--- config.mk ---
export PLATFORM = asap7
export DESIGN_NAME = sc_gates_input_debouncer_flat
export DESIGN_NICKNAME = d
export VERILOG_FILES = /design/src/rtl/sc_gates_input_debouncer_pkg.sv /design/src/rtl/sc_gates_input_debouncer_if.sv /design/src/rtl/sc_gates_input_debouncer_channel.sv /design/src/rtl/sc_gates_input_debouncer.sv /design/src/flat_wrapper.sv
export SDC_FILE = /design/constraint.sdc
export NUM_CORES = 1
export LEC_CHECK = 0
export BUFFER_PORTS_ARGS = -buffer_cell BUFx2_ASAP7_75t_R
export CAP_MARGIN = 20
export CORE_MARGIN = 1.2
export CORE_UTILIZATION = 55
export CORNER = TC
export DETAILED_ROUTE_END_ITERATION = 6
export PLACE_DENSITY = 0.83
export SETUP_SLACK_MARGIN = 30.0
export SLEW_MARGIN = 20
export SYNTH_ARGS = -nofsm -noshare
export SYNTH_HDL_FRONTEND = slang
export SYNTH_SLANG_ARGS = --single-unit
--- constraint.sdc ---
# times in ps, capacitances in fF
create_clock -name SC_GATESDEB_CLOCK_50 -period 270 [get_ports SC_GATESDEB_CLOCK_50]
set_input_delay 13.5 -clock SC_GATESDEB_CLOCK_50 [delete_from_list [all_inputs] [get_ports SC_GATESDEB_CLOCK_50]]
set_output_delay 13.5 -clock SC_GATESDEB_CLOCK_50 [all_outputs]
set_load 2 [all_outputs]
--- src/rtl/sc_gates_input_debouncer_pkg.sv ---
// Shared types and defaults for the two-channel gate-input debouncer.
package sc_gatesdeb_pkg;

  localparam int unsigned DEF_DEBOUNCE_CYCLES = 16;

  // Bit 1 of the encoding equals the accepted output level.
  typedef enum logic [1:0] {
    STABLE_LOW  = 2'b00,
    WAIT_HIGH   = 2'b01,
    STABLE_HIGH = 2'b11,
    WAIT_LOW    = 2'b10
  } deb_state_e;

endpackage

--- src/rtl/sc_gates_input_debouncer_if.sv ---
// Raw-input / clean-output bundle between the switches, the debouncer and the gate block.
interface sc_gates_input_debouncer_if;
  logic SC_GATESDEB_a_InRaw;
  logic SC_GATESDEB_b_InRaw;
  logic SC_GATESDEB_a_Out;
  logic SC_GATESDEB_b_Out;
  logic SC_GATESDEB_aRise_Out;
  logic SC_GATESDEB_bRise_Out;
  logic SC_GATESDEB_busy_Out;

  modport master (
    output SC_GATESDEB_a_InRaw, SC_GATESDEB_b_InRaw,
    input  SC_GATESDEB_a_Out, SC_GATESDEB_b_Out,
    input  SC_GATESDEB_aRise_Out, SC_GATESDEB_bRise_Out,
    input  SC_GATESDEB_busy_Out
  );

  modport slave (
    input  SC_GATESDEB_a_InRaw, SC_GATESDEB_b_InRaw,
    output SC_GATESDEB_a_Out, SC_GATESDEB_b_Out,
    output SC_GATESDEB_aRise_Out, SC_GATESDEB_bRise_Out,
    output SC_GATESDEB_busy_Out
  );
endinterface

--- src/rtl/sc_gates_input_debouncer_channel.sv ---
// One debounce channel: 2-flop synchroniser, counter FSM, registered level and
// optional rise pulse (enabled by SC_GATESDEB_EDGE_PULSE_EN).
module sc_debounce_channel
  import sc_gatesdeb_pkg::*;
#(
  parameter int unsigned DEBOUNCE_CYCLES = DEF_DEBOUNCE_CYCLES
) (
  input  logic clk,
  input  logic rst_n,
  input  logic raw,
  output logic level,
  output logic rise,
  output logic busy
);

  localparam int unsigned      CNT_W   = $clog2(DEBOUNCE_CYCLES);
  localparam logic [CNT_W-1:0] CNT_MAX = CNT_W'(DEBOUNCE_CYCLES - 1);

  logic             q1;
  logic             q2;
  deb_state_e       state_q;
  deb_state_e       state_d;
  logic [CNT_W-1:0] cnt_q;
  logic [CNT_W-1:0] cnt_d;
  logic             level_q;
  logic             level_d;

  always_ff @(posedge clk) begin
    if (!rst_n) begin
      q1      <= 1'b0;
      q2      <= 1'b0;
      state_q <= STABLE_LOW;
      cnt_q   <= '0;
      level_q <= 1'b0;
    end else begin
      q1      <= raw;
      q2      <= q1;
      state_q <= state_d;
      cnt_q   <= cnt_d;
      level_q <= level_d;
    end
  end

  always_comb begin
    state_d = state_q;
    cnt_d   = cnt_q;
    level_d = level_q;
    unique case (state_q)
      STABLE_LOW: begin
        if (q2) begin
          state_d = WAIT_HIGH;
          cnt_d   = '0;
        end
      end
      WAIT_HIGH: begin
        if (!q2) begin
          state_d = STABLE_LOW;
        end else if (cnt_q == CNT_MAX) begin
          state_d = STABLE_HIGH;
          level_d = 1'b1;
        end else begin
          cnt_d = cnt_q + CNT_W'(1);
        end
      end
      STABLE_HIGH: begin
        if (!q2) begin
          state_d = WAIT_LOW;
          cnt_d   = '0;
        end
      end
      WAIT_LOW: begin
        if (q2) begin
          state_d = STABLE_HIGH;
        end else if (cnt_q == CNT_MAX) begin
          state_d = STABLE_LOW;
          level_d = 1'b0;
        end else begin
          cnt_d = cnt_q + CNT_W'(1);
        end
      end
      default: begin
        state_d = STABLE_LOW;
        cnt_d   = '0;
        level_d = 1'b0;
      end
    endcase
  end

  assign level = level_q;
  assign busy  = (state_q == WAIT_HIGH) || (state_q == WAIT_LOW);

`ifdef SC_GATESDEB_EDGE_PULSE_EN
  logic rise_q;

  // Registered alongside level_q so the pulse coincides with the first cycle level reads 1.
  always_ff @(posedge clk) begin
    if (!rst_n) begin
      rise_q <= 1'b0;
    end else begin
      rise_q <= (state_q == WAIT_HIGH) && (state_d == STABLE_HIGH);
    end
  end

  assign rise = rise_q;
`else
  assign rise = 1'b0;
`endif

endmodule

--- src/rtl/sc_gates_input_debouncer.sv ---
// Two independent debounce channels feeding the gate block; rise pulses are
// present only when SC_GATESDEB_EDGE_PULSE_EN is defined (otherwise tied to 0).
module sc_gates_input_debouncer
  import sc_gatesdeb_pkg::*;
#(
  parameter int unsigned DEBOUNCE_CYCLES = DEF_DEBOUNCE_CYCLES
) (
  input  logic                         SC_GATESDEB_CLOCK_50,
  input  logic                         SC_GATESDEB_RESET_InLow,
  sc_gates_input_debouncer_if.slave    deb
);

  logic busy_a;
  logic busy_b;

  sc_debounce_channel #(
    .DEBOUNCE_CYCLES(DEBOUNCE_CYCLES)
  ) u_ch_a (
    .clk   (SC_GATESDEB_CLOCK_50),
    .rst_n (SC_GATESDEB_RESET_InLow),
    .raw   (deb.SC_GATESDEB_a_InRaw),
    .level (deb.SC_GATESDEB_a_Out),
    .rise  (deb.SC_GATESDEB_aRise_Out),
    .busy  (busy_a)
  );

  sc_debounce_channel #(
    .DEBOUNCE_CYCLES(DEBOUNCE_CYCLES)
  ) u_ch_b (
    .clk   (SC_GATESDEB_CLOCK_50),
    .rst_n (SC_GATESDEB_RESET_InLow),
    .raw   (deb.SC_GATESDEB_b_InRaw),
    .level (deb.SC_GATESDEB_b_Out),
    .rise  (deb.SC_GATESDEB_bRise_Out),
    .busy  (busy_b)
  );

  assign deb.SC_GATESDEB_busy_Out = busy_a | busy_b;

endmodule

--- src/flat_wrapper.sv ---
// flat-port wrapper written by rule: the top's interface ports become plain ports
module sc_gates_input_debouncer_flat import sc_gatesdeb_pkg::*;
#(
  parameter int unsigned DEBOUNCE_CYCLES = DEF_DEBOUNCE_CYCLES
)
  (SC_GATESDEB_CLOCK_50, SC_GATESDEB_RESET_InLow, deb_SC_GATESDEB_a_InRaw, deb_SC_GATESDEB_b_InRaw, deb_SC_GATESDEB_a_Out, deb_SC_GATESDEB_b_Out, deb_SC_GATESDEB_aRise_Out, deb_SC_GATESDEB_bRise_Out, deb_SC_GATESDEB_busy_Out);
  sc_gates_input_debouncer_if deb_i ();
  input  logic SC_GATESDEB_CLOCK_50;
  input  logic SC_GATESDEB_RESET_InLow;
  input wire logic [$bits(deb_i.SC_GATESDEB_a_InRaw)-1:0] deb_SC_GATESDEB_a_InRaw;
  input wire logic [$bits(deb_i.SC_GATESDEB_b_InRaw)-1:0] deb_SC_GATESDEB_b_InRaw;
  output wire logic [$bits(deb_i.SC_GATESDEB_a_Out)-1:0] deb_SC_GATESDEB_a_Out;
  output wire logic [$bits(deb_i.SC_GATESDEB_b_Out)-1:0] deb_SC_GATESDEB_b_Out;
  output wire logic [$bits(deb_i.SC_GATESDEB_aRise_Out)-1:0] deb_SC_GATESDEB_aRise_Out;
  output wire logic [$bits(deb_i.SC_GATESDEB_bRise_Out)-1:0] deb_SC_GATESDEB_bRise_Out;
  output wire logic [$bits(deb_i.SC_GATESDEB_busy_Out)-1:0] deb_SC_GATESDEB_busy_Out;
  assign deb_i.SC_GATESDEB_a_InRaw = deb_SC_GATESDEB_a_InRaw;
  assign deb_i.SC_GATESDEB_b_InRaw = deb_SC_GATESDEB_b_InRaw;
  assign deb_SC_GATESDEB_a_Out = deb_i.SC_GATESDEB_a_Out;
  assign deb_SC_GATESDEB_b_Out = deb_i.SC_GATESDEB_b_Out;
  assign deb_SC_GATESDEB_aRise_Out = deb_i.SC_GATESDEB_aRise_Out;
  assign deb_SC_GATESDEB_bRise_Out = deb_i.SC_GATESDEB_bRise_Out;
  assign deb_SC_GATESDEB_busy_Out = deb_i.SC_GATESDEB_busy_Out;
  sc_gates_input_debouncer #(.DEBOUNCE_CYCLES(DEBOUNCE_CYCLES)) u_core (.SC_GATESDEB_CLOCK_50(SC_GATESDEB_CLOCK_50), .SC_GATESDEB_RESET_InLow(SC_GATESDEB_RESET_InLow), .deb(deb_i));
endmodule
==> impl_metrics.ini, run 1 <==
[critical_path]
crit_type = flip-flop to flip-flop
critPathCaptureType = flip-flop
startpoint_type = flip-flop
critPathBufInv = 0
critPathArrivalTime_ps = 262
crit_path_top_delay_cell = DFFHQNx1
cpPeakStageDelay_ps = 70
path_max_fanout = 6
crit_family = simple AND/OR/NAND/NOR gates
path_cells = OR4x2 -> OA211x2 -> OR2x2 -> AOI221x1
required_ps = 300

[yosys]
yosysMostFrequentCell = DFFHQNx1
ys_types = 25
synth_area_sq_um = 12.5
synth_cells = 95
async_flop_share_pct = 0
synthFlopType = DFFHQNx1
synth_common_cells = 18 x DFFHQNx1, 14 x INVx1, 7 x NOR2x1
ys_seq_area_share_pct = 41.9
post_synth.cell_area_avg_sq_um = 0.132
synth_top_area_share_pct = 41.9
ys_top_cells_by_area = DFFHQNx1 42%, OA211x2 5.6%, INVx1 4.9%
yosysTopAreaCell = DFFHQNx1
yosys_warnings = 1
ys_seq_elements = 18

[place]
io_buffers = 6
post_dp_cell_area_sq_um = 13.9
hpwl_um = 131
dp.cells = 134
place_congestion = 0.483
pre_cts_ws_ps = 34.9

[layout]
diodes = 0
stdcell_count = 148
drive_gt1_share_pct = 40.4
fin_util_pct = 69.6
fillerInstances = 114
fin_nets = 119
area_delta_synth_final_pct = 19.6
final_area_sq_um = 15.0

[routing]
vias = 845
ant_nets = 0
drt-total-wl_um = 180
drc = 0
drtPass1Iterations = 2
drt-initial-drc-count = 12
wl_per_cell_um = 1.22
vias_per_cell = 5.71

[cts]
path_clk_slew_ps = 31
clock_latency_ps = 45
numCtsBuffers = 3
clockBufferDepth = 2
tritoncts = done
h-tree-depth = 1
cts-resized-gates = 0
clock_sinks = 18
clockRootBuffer = BUFx2

[power_and_ir_drop]
p_leak_nw = 13.4
p_per_area_mw_per_mm2 = 8950
finalPower_mw = 0.134
vdd_drop_max_uv = 3530

[floorplan]
num_rows = 17
initial_core_util_pct = 58.1
dieArea_sq_um = 51.5
die_y_um = 7.17
die_x_um = 7.17
io_pins = 9
core_area_sq_um = 21.6

[timing]
skew_ps = 3.43
period_share_pct = 85.9
finalSetupViolCount = 0
fmax_mhz = 4310
tightestPinTransition_ps = 75.1
setup_slack_ps = 38.1
period_minus_slack_ps = 232
slew_violations = 0
tns_ps = 0
grt_setup_unrepaired = no
hold_viol = 0
fin_hold_ws_ps = 11.3
slew_headroom_pct = 76.5

[run_status]
status = complete, no violations

[grt]
overflow = 0
grt_pass1_vias = 781
grt_max_degree = 11
grt_pass1_wl_um = 316
grtUsageTotal_pct = 4.70

[flow_run]
drv_cap = 0

[hold_path]
hold_path.class = input pin to flip-flop
-- cell type report --
class | count | area, sq um | share of cell area, %
timing repair buffer | 17 | 1.31 | 8.75
inverter | 14 | 0.612 | 4.08
tie | 2 | 0.0875 | 0.583
multi-input combinational | 59 | 6.42 | 42.8
tap | 34 | 0.991 | 6.61
sequential | 18 | 5.25 | 35.0
clock buffer | 4 | 0.335 | 2.24
-- power by group --
part	internal, mW	total [mW]	switching [mW]
clock network	0.0182	0.0426	0.0244
logic	0.00517	0.0103	0.00514
registers	0.0798	0.0814	0.00159
total	0.103	0.134	0.0311
-- sequential cells by signal (all words and copies together) (netlist names) --
name	count
u_core.u_ch_a.cnt_q	4
u_core.u_ch_a.level	1
u_core.u_ch_a.q1	1
u_core.u_ch_a.q2	1
u_core.u_ch_a.state_q	2
u_core.u_ch_b.cnt_q	4
u_core.u_ch_b.level	1
u_core.u_ch_b.q1	1
u_core.u_ch_b.q2	1
u_core.u_ch_b.state_q	2
-- layer usage --
| layer | up-vias | wire length, um | share of wire, % | GRT usage (%) |
|---|---|---|---|---|
| M2 | 444 | 72 | 40 | 10.6 |
| M1 | 357 | - | - | - |
| M4 | 7 | 13 | 7.2 | 2.07 |
| M5 | 0 | 3 | 1.7 | 1.10 |
| M6 | 0 | 0 | 0 | 0 |
| M3 | 37 | 90 | 50 | 9.09 |
| M7 | - | 0 | 0 | 0 |
-- kinds of logic after synthesis --
logic type	count (synthesis)	share of synthesized area, %
buffers and inverters	17	6.63
other	1	0.349
xor gates and xnor gates	3	3.84
AOI/OAI and AO/OA	28	27.4
and+or+nand+nor	28	19.9
DFF	18	41.9
-- placed cells by master, fill, tap and decap left out, types with 5 or more instances in the layout --
cell type / count
BUFx3: 5
NAND2x1: 5
BUFx2: 15
OA21x2: 6
INVx1: 14
OA211x2: 6
OAI21x1: 5
AND2x2: 5
DFFHQNx1: 18
NOR2x1: 7
-- worst register-to-register path: cells and delay by family, from the launching register on --
| kind | cells | stage delay, ps |
|---|---|---|
| flops | 1 | 70 |
| simple gates | 2 | 89 |
| compound gates | 2 | 59 |
-- timing repair --
item	in CTS	in global routing
endpoints found under the hold margin	6	1
hold buffers	5	1
endpoints found under the setup margin	0	2
setup buffers	0	4
-- path summary, 6_finish.rpt --
kind | start | to | slack [ps] | depth (start not counted)
min | SC_GATESDEB_RESET_InLow | u_core.u_ch_b.cnt_q[1]$_SDFFE_PN0P_ | 11 | 3
min reg2reg | u_core.u_ch_b.q1$_SDFF_PN0_ | u_core.u_ch_b.q2$_SDFF_PN0_ | 48 | 1
max | u_core.u_ch_a.cnt_q[1]$_SDFFE_PN0P_ | u_core.u_ch_a.cnt_q[2]$_SDFFE_PN0P_ | 38 | 4
max reg2reg | u_core.u_ch_a.cnt_q[1]$_SDFFE_PN0P_ | u_core.u_ch_a.cnt_q[2]$_SDFFE_PN0P_ | 38 | 4
Power figures use the tool's default switching activity.
==> run 2: changes to the inputs <==
CELL_PAD_IN_SITES_DETAIL_PLACEMENT = 0   (was unset)
CELL_PAD_IN_SITES_GLOBAL_PLACEMENT = 1   (was unset)
CORE_UTILIZATION = 41   (was 55)
PLACE_DENSITY = 0.82   (was 0.83)
clock period = 200 ps   (was 270 ps; I/O delays follow)
==> run 2 against run 1 <==
  * Flip-flop and latch count unchanged
  * Utilization is 5.5 points lower
  * Worst hold slack got worse by 4.9 ps
  * Non-clock buffer count increased by 30
  * Power rose by 40%
  * Highest routed layer unchanged
  * Largest cell class unchanged
  * Fmax up 10%
  * Final cell count is 23% higher
  * Die area increased by 22%
  * The flow now finishes with violations (negative setup slack)
  * Worst setup slack got worse by 48 ps
==> impl_metrics.ini, run 2 (synthesis gave the netlist of run 1 again) <==
[run_status]
status = complete, but fails checks
failed_checks = negative setup slack

[hold_path]
hold_path_depth = 3
min_from = SC_GATESDEB_RESET_InLow
hold_path.class = input pin to flip-flop
min_to = u_core.u_ch_b.cnt_q[1]$_SDFFE_PN0P_

[routing]
vias_per_cell = 5.23
wl_per_cell_um = 1.17
drt-initial-drc-count = 13
drtPass1Iterations = 3
vias = 952
drc = 0
ant_nets = 0
drt-total-wl_um = 213

[timing]
slew_violations = 0
setup_slack_ps = -10.2
tns_ps = -30.6
skew_ps = 3.26
finalSetupViolCount = 8
tightestPinTransition_ps = 72.6
period_minus_slack_ps = 210
fmax_mhz = 4760
slew_headroom_pct = 77.3
period_share_pct = 105
grt_setup_unrepaired = yes
hold_viol = 0

[layout]
diodes = 0
final_area_sq_um = 17.9
area_delta_synth_final_pct = 42.9
fin_util_pct = 64.0
fin_nets = 149
final_common_cell = BUFx3
drive_gt1_share_pct = 52.8
final_cell_mix = 32 x BUFx3, 18 x DFFHQNx1, 15 x BUFx2, 14 x INVx1, 7 x NOR2x1
fillerInstances = 156
reg.largest.list = u_core.u_ch_a.cnt_q x4, u_core.u_ch_b.cnt_q x4

[critical_path]
startpoint_type = flip-flop
required_ps = 247
crit_type = flip-flop to flip-flop
reg2reg_to = u_core.u_ch_b.cnt_q[2]$_SDFFE_PN0P_
critPathCaptureType = flip-flop
reg2reg_from = u_core.u_ch_b.state_q[1]$_SDFFE_PN0P_
critPathArrivalTime_ps = 258
worst-r2r-cell-count = 5
timing.reg2reg.setup_slack_ps = -10
path_max_fanout = 4

[power_and_ir_drop]
p_sw_share_pct = 23.8
p_per_area_mw_per_mm2 = 10500
p_sw_mw = 0.0447
p_leak_nw = 19.7
vdd_drop_max_uv = 4190
pwr-share-clk_pct = 31.7
p_int_mw = 0.143
p_comb_share_pct = 10.3
p_seq_share_pct = 58.0

[cts]
path_clk_slew_ps = 32
clockRootBuffer = BUFx2
clock_latency_ps = 46
numCtsBuffers = 3
clockBufferDepth = 2
clock_sinks = 18
h-tree-depth = 1
tritoncts = done

[grt]
grt_pass1_wl_um = 371
grtUsageTotal_pct = 4.70
overflow = 0
grt_pass1_vias = 930
grt_max_degree = 11

[floorplan]
num_rows = 19
die_x_um = 7.93
initial_core_util_pct = 44.8
dieArea_sq_um = 62.9
core_area_sq_um = 28.0
die_y_um = 7.93
io_pins = 9

[place]
io_buffers = 6
place_congestion = 0.476
hpwl_um = 156
post_dp_cell_area_sq_um = 15.9

[flow_run]
drv_cap = 0
## run 2: cell types whose count changed in the layout (fill, tap and decap cells not counted), sizes merged
cell / previous run / this run
BUF: 21 / 51
## run 2: critical path, cell delays in order (launching register included)
cell	delay, ps
DFFHQNx1	59
BUFx3	21
XNOR2x2	35
OR2x2	29
OR3x1	35
OA211x2	33
## run 2: how the worst max path moves through the flow
stage / from / endpoint / slack [ps] / cells past startpoint
3_3_place_gp: u_core.u_ch_a.cnt_q[1]$_SDFFE_PN0P_ / u_core.u_ch_a.cnt_q[0]$_SDFFE_PN0P_ / -5 / 4
3_5_place_dp: u_core.u_ch_a.cnt_q[1]$_SDFFE_PN0P_ / u_core.u_ch_a.cnt_q[0]$_SDFFE_PN0P_ / -7 / 4
5_1_grt: u_core.u_ch_b.state_q[1]$_SDFFE_PN0P_ / deb_SC_GATESDEB_busy_Out / -16 / 4
4_1_cts: u_core.u_ch_b.state_q[1]$_SDFFE_PN0P_ / deb_SC_GATESDEB_busy_Out / -11 / 4
2_1_floorplan: u_core.u_ch_a.cnt_q[1]$_SDFFE_PN0P_ / u_core.u_ch_a.cnt_q[0]$_SDFFE_PN0P_ / -25 / 4
6_report: u_core.u_ch_b.state_q[1]$_SDFFE_PN0P_ / u_core.u_ch_b.cnt_q[2]$_SDFFE_PN0P_ / -10 / 5
## run 2: what timing repair did
action,4_1_cts,5_1_grt
setup buffers,9,2
hold buffers,7,0
endpoints found under the setup margin,13,13
hold endpoints to repair,6,0
resized for setup,1,1
pin swaps,14,9
## run 2: layout make-up
| type | instances | area, sq um | share of cell area, % |
|---|---|---|---|
| clock buffers | 4 | 0.335 | 1.87 |
| inverters | 14 | 0.612 | 3.42 |
| multi-input cells | 59 | 6.42 | 35.8 |
| flip-flops and latches | 18 | 5.25 | 29.3 |
| well taps | 38 | 1.11 | 6.18 |
| tie cells | 2 | 0.0875 | 0.488 |
| repair buffers | 47 | 4.11 | 22.9 |
## run 2: routing by layer
metal	wire [um]	GRT usage (%)
M7	0	0
M6	0	0
M5	5	1.61
M4	11	1.43
M3	107	10.2
M2	88	9.48
## run 2: stage by stage
step	cells	setup WS, ps	power, mW	hold WS [ps]
6_report	182	-10.2	0.188	6.34
5_1_grt	182	-15.7	0.193	6.49
4_1_cts	180	-11.2	0.187	6.01
3_5_place_dp	160	-7.32	0.129	33.0
3_3_place_gp	160	-5.04	0.129	32.7
2_1_floorplan	96	-25.2	0.125	16.0
## run 2: power by group through the flow
| stage | registers, mW | clock network (mW) | logic (mW) |
|---|---|---|---|
| after detailed placement | 0.114 | 0 | 0.0152 |
| final | 0.109 | 0.0594 | 0.0193 |
| after global placement | 0.114 | 0 | 0.0150 |
| after CTS | 0.109 | 0.0593 | 0.0186 |
| after global routing | 0.109 | 0.0633 | 0.0204 |
| after floorplan | 0.114 | 0 | 0.0103 |
==> run 3: changes to the inputs <==
CORE_MARGIN = 1   (was 1.2)
==> run 3 against run 2 <==
  * Sequential share of layout area unchanged
  * The flow still finishes with violations (negative setup slack)
  * Critical path depth shrank 1
  * Sequential power about the same
  * Non-clock buffer count is the same
  * Highest routed layer unchanged
  * Clock-buffer cell count did not move
  * Largest cell class unchanged
  * Die area fell by 9.8%
  * Clock skew up 0.26 ps
  * Via count up 1.9%
  * Power decreased by 0.48%
  * Critical path type is now flip-flop to primary output
==> impl_metrics.ini, run 3 (synthesis gave the netlist of run 1 again) <==
[cts]
clockBufferDepth = 2
clock_sinks = 18
numCtsBuffers = 3
path_clk_slew_ps = 32
tritoncts = done
h-tree-depth = 1
clock_latency_ps = 45
clockRootBuffer = BUFx2

[power_and_ir_drop]
p_leak_nw = 19.6
p_per_area_mw_per_mm2 = 10400
vdd_drop_max_uv = 4530
finalPower_mw = 0.187

[routing]
drt-total-wl_um = 216
drt-initial-drc-count = 21
drtPass1Iterations = 2
wl_m3_um = 117
drc = 0
wl_m4_um = 13
vias = 970
ant_nets = 0
m2_length_um = 80
vias_per_cell = 5.27
wl_per_cell_um = 1.17

[timing]
hold_viol = 0
fin_hold_ws_ps = 7.46
finalSetupViolCount = 8
fmax_mhz = 4740
grt_setup_unrepaired = yes
slew_violations = 0
period_minus_slack_ps = 211
tns_ps = -48.6
setup_slack_ps = -10.8
skew_ps = 3.52
slew_headroom_pct = 77.0
period_share_pct = 105
tightestPinTransition_ps = 73.6

[floorplan]
dieArea_sq_um = 56.7
die_x_um = 7.53
io_pins = 9
num_rows = 20
core_area_sq_um = 29.5
die_y_um = 7.53
initial_core_util_pct = 42.6

[grt]
grtUsageTotal_pct = 5.13
overflow = 0
grt_busiest_layer = M3
grt_pass1_wl_um = 385
grt_pass1_vias = 966
grt_max_degree = 11
grt_use_m4_pct = 1.80
gr-usage-m3_pct = 11.7
grtUsagem2_pct = 9.61

[layout]
fillerInstances = 144
fin_nets = 149
final_common_cell = BUFx3
reg.largest.list = u_core.u_ch_a.cnt_q x4, u_core.u_ch_b.cnt_q x4
final_cell_mix = 33 x BUFx3, 18 x DFFHQNx1, 15 x BUFx2, 14 x INVx1, 7 x NOR2x1
area_delta_synth_final_pct = 42.9
diodes = 0
drive_gt1_share_pct = 52.8
stdcell_count = 184

[critical_path]
startpoint_type = flip-flop
reg2reg_from = u_core.u_ch_b.state_q[1]$_SDFFE_PN0P_
timing.reg2reg.setup_slack_ps = -10
path_max_fanout = 3
path_cells = BUFx3 -> XOR2x2 -> OR2x2 -> BUFx6f
worst-r2r-cell-count = 5
reg2reg_to = u_core.u_ch_b.cnt_q[2]$_SDFFE_PN0P_
crit_type = flip-flop to primary output
crit_path_top_delay_cell = DFFHQNx1
critPathCaptureType = primary output
critPathArrivalTime_ps = 201
required_ps = 190
cpPeakStageDelay_ps = 59

[hold_path]
hold_path.class = input pin to flip-flop
min_from = SC_GATESDEB_RESET_InLow
hold_path_depth = 3
min_to = u_core.u_ch_b.cnt_q[1]$_SDFFE_PN0P_

[flow_run]
drv_cap = 0

[place]
io_buffers = 6
place_congestion = 0.486
dp.cells = 160
hpwl_um = 153

[run_status]
failed_checks = negative setup slack
status = complete, but fails checks
[run 3: cell count changes in the layout (fill, tap and decap cells not counted)]
cell    previous run  this run
BUFx3             32        33
BUFx6f             3         2
[run 3: worst max path at each step]
stage,from,end,slack (ps),cells past startpoint
finish,u_core.u_ch_b.state_q[1]$_SDFFE_PN0P_,deb_SC_GATESDEB_busy_Out,-11,4
global route,u_core.u_ch_b.state_q[1]$_SDFFE_PN0P_,deb_SC_GATESDEB_busy_Out,-19,4
CTS,u_core.u_ch_b.state_q[1]$_SDFFE_PN0P_,deb_SC_GATESDEB_busy_Out,-12,4
detailed placement,u_core.u_ch_a.cnt_q[1]$_SDFFE_PN0P_,u_core.u_ch_a.cnt_q[0]$_SDFFE_PN0P_,-9,4
global placement,u_core.u_ch_b.cnt_q[3]$_SDFFE_PN0P_,u_core.u_ch_b.level$_SDFFE_PN0P_,-7,4
floorplan,u_core.u_ch_a.cnt_q[1]$_SDFFE_PN0P_,u_core.u_ch_a.cnt_q[0]$_SDFFE_PN0P_,-25,4
[run 3: cell type report]
cell class / instances / area [sq um] / area share (%)
clock buffers: 4 / 0.335 / 1.87
inverters: 14 / 0.612 / 3.42
multi-input cells: 59 / 6.42 / 35.8
flip-flops and latches: 18 / 5.25 / 29.3
well taps: 40 / 1.17 / 6.51
tie cells: 2 / 0.0875 / 0.488
repair buffers: 47 / 4.05 / 22.6
[run 3: per-layer routing]
layer  share of wire (%)  vias up
M7                     0        -
M6                     0        0
M5                   2.3        0
M4                   6.0        8
M3                    54       38
M2                    37      507
M1                     -      417
[run 3: worst max-delay path, delay by kind of cell (launching register included)]
kind          cells  cell delay [ps]
buf+inv           2               40
flops             1               59
xor+xnor          1               34
simple gates      1               22
[run 3: repair_timing]
action,4_1_cts,5_1_grt
endpoints found under the setup margin,13,13
pin swaps,18,12
resized for setup,2,1
endpoints found under the hold margin,6,0
hold buffers,7,0
setup buffers,12,1
cloned,0,0
[run 3: stage by stage]
step	setup WS, ps	area (sq um)	util, %
global placement	-6.94	15.8	53.7
floorplan	-25.2	12.6	-
finish	-10.8	17.9	60.8
detailed placement	-9.01	15.8	53.7
CTS	-11.7	17.8	60.3
global route	-18.7	17.9	60.8
[run 3: power by group]
| part | internal (mW) | switching, mW |
|---|---|---|
| clock network | 0.0246 | 0.0340 |
| logic | 0.0106 | 0.00860 |
| registers | 0.108 | 0.00134 |
| total | 0.143 | 0.0439 |
